### src/rtl/dot_accum_dp.sv
// -----------------------------------------------------------------------------
// dot_accum_dp
//
// Data-side consumer for the dual-port address generator. Every Load beat from
// the generator puts two A addresses and two B addresses on the RAMs. The read
// data comes back RAM_LAT cycles later. This block multiplies the two A/B
// pairs, accumulates N/2 beats into one dot product, and writes each finished
// C element to the result RAM at its row-major address (row*N + col).
//
// Optional feature macro: DOT_ACCUM_SAT_EN
//   defined   : dataC saturates to 2**OUT_W-1, and an extra 'sat' output
//               pulses together with wrC whenever clamping happened.
//   undefined : dataC is the low OUT_W bits of the sum, and there is no 'sat'.
//
// Ports
//   clk      in   1        rising-edge clock
//   reset    in   1        synchronous active-high reset
//   Load     in   1        generator beat (addresses presented this cycle)
//   dataA1   in   DATA_W   A RAM port 1 read data
//   dataA2   in   DATA_W   A RAM port 2 read data
//   dataB1   in   DATA_W   B RAM port 1 read data
//   dataB2   in   DATA_W   B RAM port 2 read data
//   wrC      out  1        one-cycle write strobe to the C RAM
//   addrC    out  ADDR_W   C write address, row*N + col
//   dataC    out  OUT_W    C element value
//   busy     out  1        a dot product is partially accumulated
//   done     out  1        all N*N elements written (sticky until reset)
//   sat      out  1        (DOT_ACCUM_SAT_EN only) clamp flag, valid with wrC
// -----------------------------------------------------------------------------
module dot_accum_dp #(
  parameter int N       = 8,
  parameter int DATA_W  = 8,
  parameter int ACC_W   = 20,
  parameter int OUT_W   = 16,
  parameter int ADDR_W  = 8,
  parameter int RAM_LAT = 1
) (
  input  logic              clk,
  input  logic              reset,
  input  logic              Load,
  input  logic [DATA_W-1:0] dataA1,
  input  logic [DATA_W-1:0] dataA2,
  input  logic [DATA_W-1:0] dataB1,
  input  logic [DATA_W-1:0] dataB2,
  output logic              wrC,
  output logic [ADDR_W-1:0] addrC,
  output logic [OUT_W-1:0]  dataC,
  output logic              busy,
  output logic              done
`ifdef DOT_ACCUM_SAT_EN
  ,
  output logic              sat
`endif
);

  localparam int BEATS  = N / 2;
  localparam int BEAT_W = (BEATS > 1) ? $clog2(BEATS) : 1;
  localparam int IDX_W  = (N > 1) ? $clog2(N) : 1;

  // State
  logic [RAM_LAT-1:0] r_load_dly;
  logic [BEAT_W-1:0]  r_beat;
  logic [ACC_W-1:0]   r_acc;
  logic [IDX_W-1:0]   r_row;
  logic [IDX_W-1:0]   r_col;
  logic               r_wrC;
  logic               r_final_wr;
  logic               r_done;
  logic [ADDR_W-1:0]  r_addrC;
  logic [OUT_W-1:0]   r_dataC;

  // Combinational
  logic               w_vld;
  logic               w_accept;
  logic               w_last_beat;
  logic               w_last_elem;
  logic [ACC_W-1:0]   w_prod1;
  logic [ACC_W-1:0]   w_prod2;
  logic [ACC_W-1:0]   w_base;
  logic [ACC_W-1:0]   w_sum;
  logic [ADDR_W-1:0]  w_addr;
  logic [OUT_W-1:0]   w_out;

  // Read data for a Load beat arrives RAM_LAT cycles after the beat.
  assign w_vld = r_load_dly[RAM_LAT-1];

  // Beats are ignored once done is set. They are also ignored in the single
  // cycle between the last strobe and done rising. Otherwise a stray beat
  // there would leave a partial sum (and busy) behind forever.
  assign w_accept    = w_vld & ~r_done & ~r_final_wr;
  assign w_last_beat = (r_beat == BEAT_W'(BEATS - 1));
  assign w_last_elem = (r_row == IDX_W'(N - 1)) && (r_col == IDX_W'(N - 1));

  // Full-width unsigned arithmetic. A new element starts from zero, so the
  // old sum never needs an explicit clear between elements.
  assign w_prod1 = ACC_W'(dataA1) * ACC_W'(dataB1);
  assign w_prod2 = ACC_W'(dataA2) * ACC_W'(dataB2);
  assign w_base  = (r_beat == '0) ? '0 : r_acc;
  assign w_sum   = w_base + w_prod1 + w_prod2;

  assign w_addr = ADDR_W'(r_row) * ADDR_W'(N) + ADDR_W'(r_col);

`ifdef DOT_ACCUM_SAT_EN
  localparam int CMP_W = (ACC_W > OUT_W) ? ACC_W : OUT_W;
  logic w_clamp;
  logic r_sat;
  assign w_clamp = (CMP_W'(w_sum) > CMP_W'({OUT_W{1'b1}}));
  assign w_out   = w_clamp ? {OUT_W{1'b1}} : OUT_W'(w_sum);
  assign sat     = r_sat;

  always_ff @(posedge clk) begin
    if (reset) begin
      r_sat <= 1'b0;
    end else begin
      r_sat <= w_accept & w_last_beat & w_clamp;
    end
  end
`else
  assign w_out = OUT_W'(w_sum);
`endif

  always_ff @(posedge clk) begin
    if (reset) begin
      r_load_dly <= '0;
      r_beat     <= '0;
      r_acc      <= '0;
      r_row      <= '0;
      r_col      <= '0;
      r_wrC      <= 1'b0;
      r_final_wr <= 1'b0;
      r_done     <= 1'b0;
      r_addrC    <= '0;
      r_dataC    <= '0;
    end else begin
      r_load_dly[0] <= Load;
      for (int i = 1; i < RAM_LAT; i++) begin
        r_load_dly[i] <= r_load_dly[i-1];
      end

      r_wrC      <= 1'b0;
      r_final_wr <= 1'b0;
      if (r_final_wr) begin
        r_done <= 1'b1;
      end

      if (w_accept) begin
        r_acc <= w_sum;
        if (w_last_beat) begin
          r_beat     <= '0;
          r_wrC      <= 1'b1;
          r_addrC    <= w_addr;
          r_dataC    <= w_out;
          r_final_wr <= w_last_elem;
          if (r_col == IDX_W'(N - 1)) begin
            r_col <= '0;
            r_row <= (r_row == IDX_W'(N - 1)) ? '0 : r_row + 1'b1;
          end else begin
            r_col <= r_col + 1'b1;
          end
        end else begin
          r_beat <= r_beat + 1'b1;
        end
      end
    end
  end

  assign wrC   = r_wrC;
  assign addrC = r_addrC;
  assign dataC = r_dataC;
  assign busy  = (r_beat != '0);
  assign done  = r_done;

endmodule
### config.mk
export PLATFORM = ihp-sg13g2
export DESIGN_NAME = dot_accum_dp
export DESIGN_NICKNAME = d
export VERILOG_FILES = /design/src/rtl/dot_accum_dp.sv
export SDC_FILE = /design/constraint.sdc
export NUM_CORES = 1
export LEC_CHECK = 0
export BUFFER_PORTS_ARGS = -buffer_cell sg13g2_buf_2
export CORE_UTILIZATION = 55
export CTS_CLUSTER_DIAMETER = 50
export DETAILED_ROUTE_END_ITERATION = 10
export MAX_ROUTING_LAYER = Metal4
export PLACE_DENSITY = 0.72
export SLEW_MARGIN = 0
export SYNTH_ARGS = -nofsm -noshare
export SYNTH_HDL_FRONTEND = slang
export SYNTH_SLANG_ARGS = --single-unit
export TNS_END_PERCENT = 20
### constraint.sdc
create_clock -name clk -period 4.4 [get_ports clk]
set_input_delay 0.44 -clock clk [delete_from_list [all_inputs] [get_ports clk]]
set_output_delay 0.44 -clock clk [all_outputs]
set_load 0.02 [all_outputs]
### ihp-sg13g2_excerpts/config.mk
# From ihp-sg13g2/config.mk (excerpt)
# The design's config.mk overrides what is set with ?=.
export DONT_USE_CELLS += \
sg13g2_lgcp_1 \
sg13g2_sighold \
sg13g2_slgcp_1 \
sg13g2_dfrbp_2
export IO_PLACER_V ?= Metal2
export IO_PLACER_H ?= Metal3
export CORE_MARGIN ?= 17.5
export PLACE_DENSITY ?= 0.65
export MIN_ROUTING_LAYER    ?= Metal2
export MAX_ROUTING_LAYER    ?= Metal5
### ihp-sg13g2_excerpts/tech.lef
# From ihp-sg13g2/lef/sg13g2_tech.lef (excerpt)
LAYER Metal1
  TYPE ROUTING ;
  DIRECTION HORIZONTAL ;
  PITCH 0.42 ;
  WIDTH 0.16 ;
END Metal1
LAYER Metal2
  TYPE ROUTING ;
  DIRECTION VERTICAL ;
  PITCH 0.48 ;
  WIDTH 0.20 ;
END Metal2
LAYER Metal3
  TYPE ROUTING ;
  DIRECTION HORIZONTAL ;
  PITCH 0.42 ;
  WIDTH 0.20 ;
END Metal3
LAYER Metal4
  TYPE ROUTING ;
  DIRECTION VERTICAL ;
  PITCH 0.48 ;
  WIDTH 0.20 ;
END Metal4
LAYER Metal5
  TYPE ROUTING ;
  DIRECTION HORIZONTAL ;
  PITCH 0.42 ;
  WIDTH 0.20 ;
END Metal5
# From ihp-sg13g2/lef/sg13g2_stdcell.lef (excerpt)
SITE CoreSite
  CLASS CORE ;
  SIZE 0.48 BY 3.78 ;
END CoreSite
### ihp-sg13g2_excerpts/setRC.tcl
# From ihp-sg13g2/setRC.tcl (excerpt)
# Resistance in kohm and capacitance in pF, per um of wire. Final timing uses extracted values instead.
set_layer_rc -layer Metal2 -resistance 2.53519E-03 -capacitance 1.69121E-04
set_layer_rc -layer Metal3 -resistance 1.54329E-03 -capacitance 1.82832E-04
set_layer_rc -layer Metal4 -resistance 6.31424E-04 -capacitance 1.66454E-04
set_layer_rc -layer Metal5 -resistance 6.84051E-04 -capacitance 8.57431E-05
set_wire_rc -signal -resistance 2.07259E-03 -capacitance 1.73072E-04
set_wire_rc -clock -resistance 2.48603E-03 -capacitance 1.44812E-04
### ihp-sg13g2_excerpts/cells.lib
/* Excerpt of the cell library that the flow read, with its values unchanged. It holds, for a
   selection of cell families, the type with the most instances after synthesis of run 1. It also
   covers part of the worst setup path after synthesis of run 1. Some of that path's arcs have their
   delay table, in full. Of an arc's conditions, only those that set its delay on the path are kept.
   The other tables are samples, cut to their first index points. Other cells, attributes and tables
   are omitted. */
/* ihp-sg13g2/lib/sg13g2_stdcell_typ_1p20V_25C.lib */
library (sg13g2_stdcell_typ_1p20V_25C) {
  delay_model : table_lookup;
  capacitive_load_unit (1,pf);
  leakage_power_unit : "1pW";
  time_unit : "1ns";
  voltage_unit : "1V";
  nom_temperature : 25;
  nom_voltage : 1.2;
  operating_conditions (sg13g2_stdcell_typ_1p20V_25C) {
    process : 1;
    temperature : 25;
    voltage : 1.2;
  }
  power_lut_template (POWER_7x7ds1) {
    variable_1 : input_transition_time;
    variable_2 : total_output_net_capacitance;
  }
  lu_table_template (TIMING_DELAY_7x7ds1) {
    variable_1 : input_net_transition;
    variable_2 : total_output_net_capacitance;
  }
  cell (sg13g2_a21o_1) {
    area : 12.7008;
    pin (X) {
      direction : "output";
      function : "((A1*A2)+B1)";
      timing () {
        related_pin : "A1";
        timing_sense : positive_unate;
        timing_type : combinational;
        when : "!B1";
        cell_rise (TIMING_DELAY_7x7ds1) {
          index_1 ("0.0186, 0.0966, 0.174, 0.3294, 0.6408, 1.263, 2.5074");
          index_2 ("0.001, 0.0234, 0.039, 0.0648, 0.108, 0.18, 0.3");
          values ( \
            "0.0807687, 0.15146, 0.195473, 0.267231, 0.386899, 0.586296, 0.918436", \
            "0.116643, 0.187459, 0.231451, 0.303439, 0.423359, 0.623019, 0.954578", \
            "0.142067, 0.214006, 0.258032, 0.330026, 0.450148, 0.649615, 0.981533", \
            "0.179515, 0.252822, 0.297045, 0.368987, 0.488854, 0.688005, 1.02054", \
            "0.23237, 0.310828, 0.354629, 0.426105, 0.545922, 0.745166, 1.07728", \
            "0.304206, 0.395567, 0.439475, 0.510596, 0.629839, 0.829268, 1.1608", \
            "0.396364, 0.507762, 0.554141, 0.625639, 0.74573, 0.944857, 1.27636" \
          );
        }
      }
    }
    pin (A1) {
      direction : "input";
      capacitance : 0.00271758;
    }
    pin (A2) {
      direction : "input";
      capacitance : 0.00280734;
    }
    pin (B1) {
      direction : "input";
      capacitance : 0.00263163;
    }
  }
  cell (sg13g2_buf_4) {
    area : 14.5152;
    pin (X) {
      direction : "output";
      function : "A";
      timing () {
        related_pin : "A";
        timing_sense : positive_unate;
        timing_type : combinational;
        cell_rise (TIMING_DELAY_7x7ds1) {
          index_1 ("0.0186, 0.0966, 0.174, 0.3294, 0.6408, 1.263, 2.5074");
          index_2 ("0.001, 0.0936, 0.156, 0.2592, 0.432, 0.72, 1.2");
          values ( \
            "0.0708627, 0.146472, 0.190494, 0.262318, 0.382614, 0.582578, 0.915767", \
            "0.112562, 0.189354, 0.233147, 0.305124, 0.425221, 0.625319, 0.958699", \
            "0.142069, 0.221334, 0.264958, 0.336668, 0.456993, 0.657009, 0.989728", \
            "0.186016, 0.270647, 0.313167, 0.384914, 0.504516, 0.704125, 1.03711", \
            "0.250398, 0.343617, 0.387176, 0.458528, 0.576566, 0.774763, 1.10751", \
            "0.343592, 0.452729, 0.497676, 0.567669, 0.685707, 0.882699, 1.21466", \
            "0.476174, 0.609273, 0.659483, 0.731131, 0.84833, 1.04444, 1.3752" \
          );
        }
      }
    }
    pin (A) {
      direction : "input";
      capacitance : 0.00370215;
    }
  }
  cell (sg13g2_nand2_1) {
    area : 7.2576;
    cell_leakage_power : 81.2456;
    pin (Y) {
      direction : "output";
      function : "!(A*B)";
    }
    pin (A) {
      direction : "input";
      capacitance : 0.00288593;
    }
    pin (B) {
      direction : "input";
      capacitance : 0.00297812;
    }
  }
  cell (sg13g2_o21ai_1) {
    area : 9.072;
    cell_leakage_power : 126.64;
    pin (Y) {
      direction : "output";
      function : "!((A1+A2)*B1)";
    }
    pin (A1) {
      direction : "input";
      capacitance : 0.00337155;
    }
    pin (A2) {
      direction : "input";
      capacitance : 0.0033406;
    }
    pin (B1) {
      direction : "input";
      capacitance : 0.00320963;
    }
  }
  cell (sg13g2_xnor2_1) {
    area : 14.5152;
    cell_leakage_power : 194.767;
    pin (Y) {
      direction : "output";
      function : "!(A^B)";
      internal_power () {
        related_pin : "B";
        rise_power (POWER_7x7ds1) {
          index_1 ("0.0186, 0.0966");
          index_2 ("0.001, 0.0234, 0.039");
          values ( \
            "0.00795466, 0.0079216, 0.00774113", \
            "0.00761747, 0.00777512, 0.00773681" \
          );
        }
      }
    }
    pin (A) {
      direction : "input";
      capacitance : 0.00562179;
    }
    pin (B) {
      direction : "input";
      capacitance : 0.00508831;
    }
  }
}
### Use of the excerpt's cells after synthesis of run 1

Cells by type
* nand2_1: count 234, total area 1698.3 um2
* xnor2_1: count 173, total area 2511.1 um2
* o21ai_1: count 131, total area 1188.4 um2
* a21o_1: count 39, total area 495.3 um2
* buf_4: count 28, total area 406.4 um2
* other types (34): count 909, total area 10989.9 um2
* total: count 1514, total area 17289.5 um2

### Slew, load and delay along the worst setup path after synthesis of run 1

No wires, ideal clock.

* path kind: input to register
* input arrival: 0.4400 ns

Arc by arc
* buf_4: pins A->X, edges rise->rise, input transition 0.0000 ns, output load 0.0254 pF, arc delay 0.0808 ns
* buf_4: pins A->X, edges rise->rise, input transition 0.0417 ns, output load 0.0297 pF, arc delay 0.1067 ns
* nand2_1: pins A->Y, edges rise->fall, input transition 0.0471 ns, output load 0.0051 pF, arc delay 0.0568 ns
* xnor2_1: pins B->Y, edges fall->fall, input transition 0.0460 ns, output load 0.0051 pF, arc delay 0.0999 ns
* xnor2_1: pins B->Y, edges fall->rise, input transition 0.0524 ns, output load 0.0133 pF, arc delay 0.1344 ns
* xnor2_1: pins B->Y, edges rise->rise, input transition 0.1436 ns, output load 0.0039 pF, arc delay 0.1221 ns
* buf_4: pins A->X, edges rise->rise, input transition 0.0823 ns, output load 0.0240 pF, arc delay 0.1240 ns
* xnor2_1: pins B->Y, edges rise->rise, input transition 0.0432 ns, output load 0.0039 pF, arc delay 0.0869 ns
* buf_4: pins A->X, edges rise->rise, input transition 0.0659 ns, output load 0.0322 pF, arc delay 0.1219 ns
* xnor2_1: pins A->Y, edges rise->rise, input transition 0.0503 ns, output load 0.0051 pF, arc delay 0.0980 ns
* xnor2_1: pins B->Y, edges rise->rise, input transition 0.0863 ns, output load 0.0174 pF, arc delay 0.1741 ns
* xor2_1: pins A->X, edges rise->rise, input transition 0.1756 ns, output load 0.0172 pF, arc delay 0.2296 ns
* xnor2_1: pins A->Y, edges rise->fall, input transition 0.1768 ns, output load 0.0081 pF, arc delay 0.1333 ns
* a21oi_2: pins B1->Y, edges fall->rise, input transition 0.0813 ns, output load 0.0153 pF, arc delay 0.1061 ns
* a21o_1: pins A1->X, edges rise->rise, input transition 0.0966 ns, output load 0.0063 pF, arc delay 0.1333 ns
* a21oi_1: pins A1->Y, edges rise->fall, input transition 0.0423 ns, output load 0.0086 pF, arc delay 0.0817 ns
* o21ai_1: pins A1->Y, edges fall->rise, input transition 0.0727 ns, output load 0.0060 pF, arc delay 0.1223 ns
* a22oi_1: pins A1->Y, edges rise->fall, input transition 0.0988 ns, output load 0.0088 pF, arc delay 0.1137 ns
* nor3_2: pins B->Y, edges fall->rise, input transition 0.0872 ns, output load 0.0058 pF, arc delay 0.1081 ns
* a21oi_2: pins B1->Y, edges rise->fall, input transition 0.0789 ns, output load 0.0089 pF, arc delay 0.0478 ns
* o21ai_1: pins A1->Y, edges fall->rise, input transition 0.0677 ns, output load 0.0051 pF, arc delay 0.1140 ns
* xnor2_1: pins B->Y, edges rise->rise, input transition 0.0900 ns, output load 0.0062 pF, arc delay 0.1134 ns
* a21oi_1: pins A2->Y, edges rise->fall, input transition 0.0908 ns, output load 0.0014 pF, arc delay 0.0724 ns

* arrival time: 3.0212 ns
* data required time: 4.2715 ns
* slack: 1.2502 ns

==> results.md, run 1 <==
* Post-Syn Area at about 17000 sq um
* Least-Margin Pin Slew at ~0.33 ns
* Yosys top cell area share at 14.5%
* Multiplexer share of the synthesized area at less than 1%
* Fraction of the mapped netlist area in simple logic gates at around a third
* WL Metal3 at ~13000 microns
* CP Max Fanout at 8
* Hold Path Stages at 2
* Chip Height at 212 microns
* CORE AREA at roughly 31000 sq um
* Placer Congestion at 0.612
* HP Class: reg2reg
* Design Area, Final at around 17000 sq um
* Crit path buf inv count at 3
* Nets@finish at between 1500 and 2000
* Grt total ovfl at 0
* Most numerous cell in the Yosys netlist: nand2_1
* Cell Chain, Critical Path: buf_2, buf_1, buf_1, a22oi_1, o21ai_1, xnor2_1, xnor2_1, xnor2_1, xnor2_1, xor2_1, xnor2_1, a21oi_2, a21o_1, a21oi_1, o21ai_1, a22oi_1, nor3_2, a21oi_2, o21ai_1, xnor2_1, a21oi_1
* Setup Fix Bufs, Post-CTS at 0
* Pwr Total at between 3 and 4 mW
* Xor and xnor area share after synthesis at between 20% and 30%
* Vias in the first global route at about 9000
* WP depth at 21
* Critical path arrival at about 3.8 ns
* Hold Vio Cnt, Final at 0
* Compound-Gate Fraction of Synth Area at about 20%
* Largest net degree at the start of global routing at 9
* Synth-to-layout area growth at -0.157%
* I/O pin count at 62
* CTS buffer count at 9
* Clock buffer depth at 2
* Crit path largest cell delay at roughly 0.31 ns
* Initial antenna violation count at 0
* Total wire length at 32300 microns
* Die width at 212 microns
* Post-route minimum period at 3.77 ns
* Setup TNS Final at 0 ns
* Static Leakage at just under 900 nW
* CTS tree: built
* Metal4 wire length at between 1000 and 1500 microns
* Slew Limit Fails at 0
* Crit path required time at around 4.5 ns
* Most used cell, CP: xnor2_1
* Most common library cells after synthesis: 234 x nand2_1, 173 x xnor2_1, 131 x o21ai_1, 124 x nor2_1, 116 x a21oi_1
* Unrepaired setup endpoints after global routing: no
* Number of filler cells placed in the layout at between 1500 and 2000
* Max-fanout violation count at 0
* TAP cells at 0
* Setup ws final at around 0.63 ns
* CTS clock-pin slew for the worst setup and hold paths at 0.03 ns
* Crit path kind: in2reg
* Largest family of logic cells by synthesized area: simple AND/OR/NAND/NOR gates
* #FFs+latches synth at 50
* Multi-input logic area at about 13000 sq um
* Worst slack, placed at between 0.4 and 0.5 ns
* Crit end category: flip-flop
* FMAX at about 260 MHz
* I/O Buffers at a little under 60
* Critical path's slowest cell: xnor2_1
* Antenna Cells at 0
* Pwr/cell area at 193 nW/um^2
* Distinct cells, synth at 39
* Syn Area/Cell at approximately 11 sq um
* Setup Skew at around 0.0021 ns
* Clock latency on the worst-skew pair at around 0.17 ns
* CTS hold repair buffers at 0
* Area leader, netlist: xnor2_1
* Hpwl dp at about 27000 microns
* Drt wl/cell at around 21 microns
* DR DRC count at 0
* Root buf cell: buf_8
* CP top delay family: XOR/XNOR gates
* CTS sink count at 50
* Placed cells at around 1500
* Syn Inst Count at between 1500 and 2000
* H-tree Lvls at 3
* Max-cap violations at 0
* Cells on worst reg2reg path at 21
* Yosys warnings at 1
* Vias at about 9600
* DRT antenna net count at 0
* Site Rows at 46
* Tcrit/Tclk final at between 80% and 90%
* Die Area at about 45000 sq um
* Drt initial violations at 511
* Main synth FF type: dfrbpq_1
* Setup crit start kind: input port
* DR vias/cell at roughly 6.2
* Seq/Total Area, Yosys at between 10% and 20%
* Outcome: complete, no violations
* Slew headroom at 86.9%
* Initial Utilization at 56.3%
* Metal2 wire length at approximately 18000 microns
* Placed cell areas at between 15000 and 20000 sq um
* Share of cells above drive strength 1 at under 10%
* Pre-antenna DRT Iters at 5
* Total GRT Usage at a little over an eighth
* Post-CTS sizing at 0
* First-pass GRT wire length at roughly 54000 microns
* Final Instance Count excl. Fillers at 1551
* FF+latch area at about 2400 sq um
* Synth top area cells: xnor2_1 15%, dfrbpq_1 14%, nand2_1 9.8%
* VDD IR max at between 7000 and 8000 uV
* Endpoints failing setup at 0
-- metrics by stage --
step	hold WS, ns	utilization [%]
after CTS	0.293	56.2
after global placement	0.283	55.4
final	0.289	56.2
after global routing	0.311	56.2
after floorplan	0.274	-
after detailed placement	0.286	55.4
-- area by class of cell --
| cell class | count | area share, % |
|---|---|---|
| Inverter | 28 | 0.883 |
| Clock inverter | 6 | 0.189 |
| Clock buffer | 9 | 1.23 |
| Sequential cell | 50 | 14.2 |
| Timing Repair Buffer | 143 | 6.66 |
| Tie cell | 52 | 2.19 |
| Multi-Input combinational cell | 1263 | 74.7 |
-- layout by cell type (no fill, tap or decap), drive strengths merged, types with 10 or more instances in the layout --
master,synthesis,final
nand2,240,240
xnor2,173,173
buf,171,152
o21ai,131,131
nor2,126,126
a21oi,119,119
xor2,80,80
dfrbpq,50,50
tiehi,1,50
and2,47,47
a22oi,45,45
nand3,45,45
a21o,41,41
inv,28,34
nand4,30,30
nand2b,30,30
nor3,27,27
nor2b,26,26
or2,23,23
a221oi,15,15
and3,14,14
or3,11,11
nor4,11,11
and4,10,10
-- worst min-delay path, stage by stage (launching register included) --
cell and delay (ns):
dfrbpq_1 0.19, inv_1 0.04, nor3_1 0.03
-- sequential cells by signal (all words and copies together), names as in the netlist --
register,count
wrC,1
dataC,16
addrC,6
r_load_dly,1
done,1
r_col,3
r_row,3
r_acc,16
r_beat,2
r_final_wr,1
-- routing by layer --
metal / vias to the layer above / share of wire, % / track usage (%)
Metal1: 5075 / - / -
Metal4: 0 / 3.5 / 0.0785
Metal5: - / 0 / -
Metal3: 215 / 41 / 14.1
Metal2: 4291 / 56 / 25.3
-- power by group --
part / internal (mW) / switching, mW
Combinational: 0.949 / 1.43
Sequential: 0.669 / 0.0231
Clock: 0.155 / 0.114
-- cells by family after synthesis --
group | after synthesis
xor+xnor | 253
compound gates | 351
mux | 8
flops | 50
buf+inv | 199
other cells | 2
simple gates | 651
-- path summary, 6_finish.rpt --
check / from / to / slack, ns
setup / recovery: dataA1[1] / r_acc[15] / 0.63
hold / removal: r_row[2] / r_final_wr / 0.29
setup reg to reg: r_beat[0] / r_acc[15] / 1.00
hold reg to reg: r_row[2] / r_final_wr / 0.29
No activity file was read; power rests on OpenSTA's default activity.
==> inputs of run 2 (changes only) <==
--- a/config.mk
+++ b/config.mk
@@ -6,11 +6,10 @@
 export NUM_CORES = 1
 export LEC_CHECK = 0
 export BUFFER_PORTS_ARGS = -buffer_cell sg13g2_buf_2
-export CORE_UTILIZATION = 55
+export CORE_UTILIZATION = 41
 export CTS_CLUSTER_DIAMETER = 50
 export DETAILED_ROUTE_END_ITERATION = 10
 export MAX_ROUTING_LAYER = Metal4
-export PLACE_DENSITY = 0.72
 export SLEW_MARGIN = 0
 export SYNTH_ARGS = -nofsm -noshare
 export SYNTH_HDL_FRONTEND = slang
==> results.md, run 2 (synthesized netlist as in run 1, its figures left out) <==
* Outcome: complete, no violations
* Total wire length at 34400 microns (+6.5%)
* I/O Buffers at 59 (unchanged)
* TAP cells at 0 (unchanged)
* Most frequent cells in the layout: 234 x nand2_1, 173 x xnor2_1, 131 x o21ai_1
* Metal4 Use GR at 0.219% (+0.14 points)
* H-tree Lvls at 3 (unchanged)
* DRT antenna net count at 0 (unchanged)
* Share of cells above drive strength 1 at 5.41% (-0.20 points)
* Slew Limit Fails at 0 (unchanged)
* Drt wl/cell at 22.1 microns (+6.4%)
* DR DRC count at 0 (unchanged)
* HP Class: reg2reg
* Setup crit start kind: input port
* Total GRT Usage at 10.8% (-2.4 points)
* Register-to-register setup slack at 0.94 ns (-0.06 ns)
* Flop pwr share at 20.7% (about the same)
* GR Util Metal3 at 10.8% (-3.2 points)
* Static Leakage at 1530 nW (+71%)
* Synth-to-layout area growth at -0.147% (about the same)
* Grt total ovfl at 0 (unchanged)
* Reg-to-reg critical path endpoint: dataC[15]
* CTS hold repair buffers at 0 (unchanged)
* Hold Vio Cnt, Final at 0 (unchanged)
* CTS tree: built
* CORE AREA at 41100 sq um (+34%)
* I/O pin count at 62 (unchanged)
* Hold Path Stages at 2 (unchanged)
* Cells on worst reg2reg path at 20 (-4.8%)
* Initial antenna violation count at 0 (unchanged)
* FF+latch area at 2450 sq um (unchanged)
* Crit end category: flip-flop
* Hpwl dp at 29300 microns (+6.7%)
* Endpoints failing setup at 0 (unchanged)
* Crit path required time at 4.45 ns (about the same)
* Vias in the first global route at 9127 (+0.56%)
* Internal power at 1.77 mW (about the same)
* Nets@finish at 1583 (+0.063%)
* Die width at 240 microns (+13%)
* First-pass GRT wire length at 55600 microns (+3.7%)
* CTS sink count at 50 (unchanged)
* Design Area, Final at 17300 sq um (about the same)
* CTS clock-pin slew for the worst setup and hold paths at 0.03 ns (about the same)
* Vias at 9578 (-0.031%)
* Switching Fraction at 46.8% (-0.074 points)
* Clock latency on the worst-skew pair at 0.17 ns (about the same)
* Number of filler cells placed in the layout at 2743 (+46%)
* Setup Skew at 0.00255 ns (+0.000435 ns)
* Die Area at 57800 sq um (+28%)
* VDD IR max at 6420 uV (-13%)
* Slew headroom at 86.4% (-0.51 points)
* Post-CTS sizing at 0 (unchanged)
* Initial Utilization at 42.1% (-14 points)
* Root buf cell: buf_8
* Placed cell areas at 17000 sq um (about the same)
* R2r startpoint: r_beat[0]
* Pwr/cell area at 193 nW/um^2 (-0.12%)
* CP Max Fanout at 8 (unchanged)
* Gate power share at 71.1% (about the same)
* Largest net degree at the start of global routing at 9 (unchanged)
* FMAX at 267 MHz (+0.90%)
* DR vias/cell at 6.17 (about the same)
* Antenna Cells at 0 (unchanged)
* Unrepaired setup endpoints after global routing: no
* Busiest grt layer: Metal2
* Final Instance Count excl. Fillers at 1552 (+0.064%)
* CTS buffer count at 9 (unchanged)
* Post-route minimum period at 3.74 ns (-0.0336 ns)
* Placer Congestion at 0.568 (-7.2%)
* Chip Height at 240 microns (+13%)
* Site Rows at 53 (+15%)
* Switching pwr at 1.56 mW (-0.27%)
* Clock buffer depth at 2 (unchanged)
* Pre-antenna DRT Iters at 5 (unchanged)
* Clock power share at 8.1% (about the same)
* Setup Fix Bufs, Post-CTS at 0 (unchanged)
* Critical path arrival at 3.79 ns (-0.03 ns)
* Metal2 Track Usage GR at 21.3% (-4.0 points)
* Max-cap violations at 0 (unchanged)
* Max-fanout violation count at 0 (unchanged)
* Hold endpoint: addrC[4]
* Multi-input logic area at 12900 sq um (unchanged)
* Least-Margin Pin Slew at 0.341 ns (+0.0127 ns)
* Hold path startpoint: addrC[4]
* Drt initial violations at 612 (+20%)
* Commonest non-fill, non-tap cell in the layout: nand2_1
* Tcrit/Tclk final at 85.0% (-0.76 points)
* Crit path kind: in2reg
* Placed cells at 1537 (+0.065%)
* Setup TNS Final at 0 ns (unchanged)
[run 2: power by group through the flow]
stage	Sequential, mW	Clock [mW]	Combinational (mW)
2_1_floorplan	0.682	0	2.00
3_3_place_gp	0.697	0	2.32
3_5_place_dp	0.698	0	2.36
4_1_cts	0.692	0.277	2.37
5_1_grt	0.695	0.294	2.63
6_report	0.691	0.272	2.37
[run 2: layer usage]
| metal | wire length [microns] | part of all wire [%] | vias to the layer above |
|---|---|---|---|
| Metal2 | 19600 | 57 | 4243 |
| Metal1 | - | - | 5076 |
| Metal3 | 13300 | 39 | 259 |
| Metal4 | 1470 | 4.3 | 0 |
| Metal5 | 0 | 0 | - |
[run 2: cell type report]
type	instances	area share [%]
sequential	50	14.2
timing repair buffer	144	6.67
tie	52	2.19
multi-input combinational	1263	74.7
clock buffer	9	1.23
inverter	28	0.883
clock inverter	6	0.189
[run 2: how the worst max path moves through the flow]
stage	startpoint	end	slack (ns)	cells past startpoint
6_report	dataA1[3]	dataC[15]	0.66	22
5_1_grt	dataA1[3]	dataC[15]	0.31	22
4_1_cts	dataA1[3]	dataC[15]	0.68	22
3_5_place_dp	dataA1[3]	dataC[15]	0.49	22
3_3_place_gp	dataA1[3]	dataC[15]	0.60	22
2_1_floorplan	dataB1[4]	dataC[15]	1.25	23
[run 2: through the flow]
step / hold slack, ns / util (%) / power [mW] / setup WS [ns]
after floorplan: 0.274 / - / 2.68 / 1.25
after global placement: 0.285 / 41.5 / 3.02 / 0.602
after detailed placement: 0.289 / 41.5 / 3.06 / 0.495
after CTS: 0.298 / 42.0 / 3.34 / 0.678
after global routing: 0.318 / 42.0 / 3.62 / 0.310
final: 0.293 / 42.0 / 3.33 / 0.659
[run 2: critical path, cell delays in order]
cell and delay, ns:
buf_2 0.09, buf_1 0.19, buf_1 0.20, o21ai_1 0.10, nand2_1 0.05, nand3b_1 0.14
xnor2_1 0.28, xnor2_1 0.22, xnor2_1 0.15, xnor2_1 0.21, xor2_1 0.27, xnor2_1 0.16
a21oi_2 0.13, a21o_1 0.15, a21oi_1 0.11, o21ai_1 0.22, a22oi_1 0.18, nor3_2 0.13
a21oi_2 0.06, o21ai_1 0.12, xnor2_1 0.12, a21oi_1 0.08
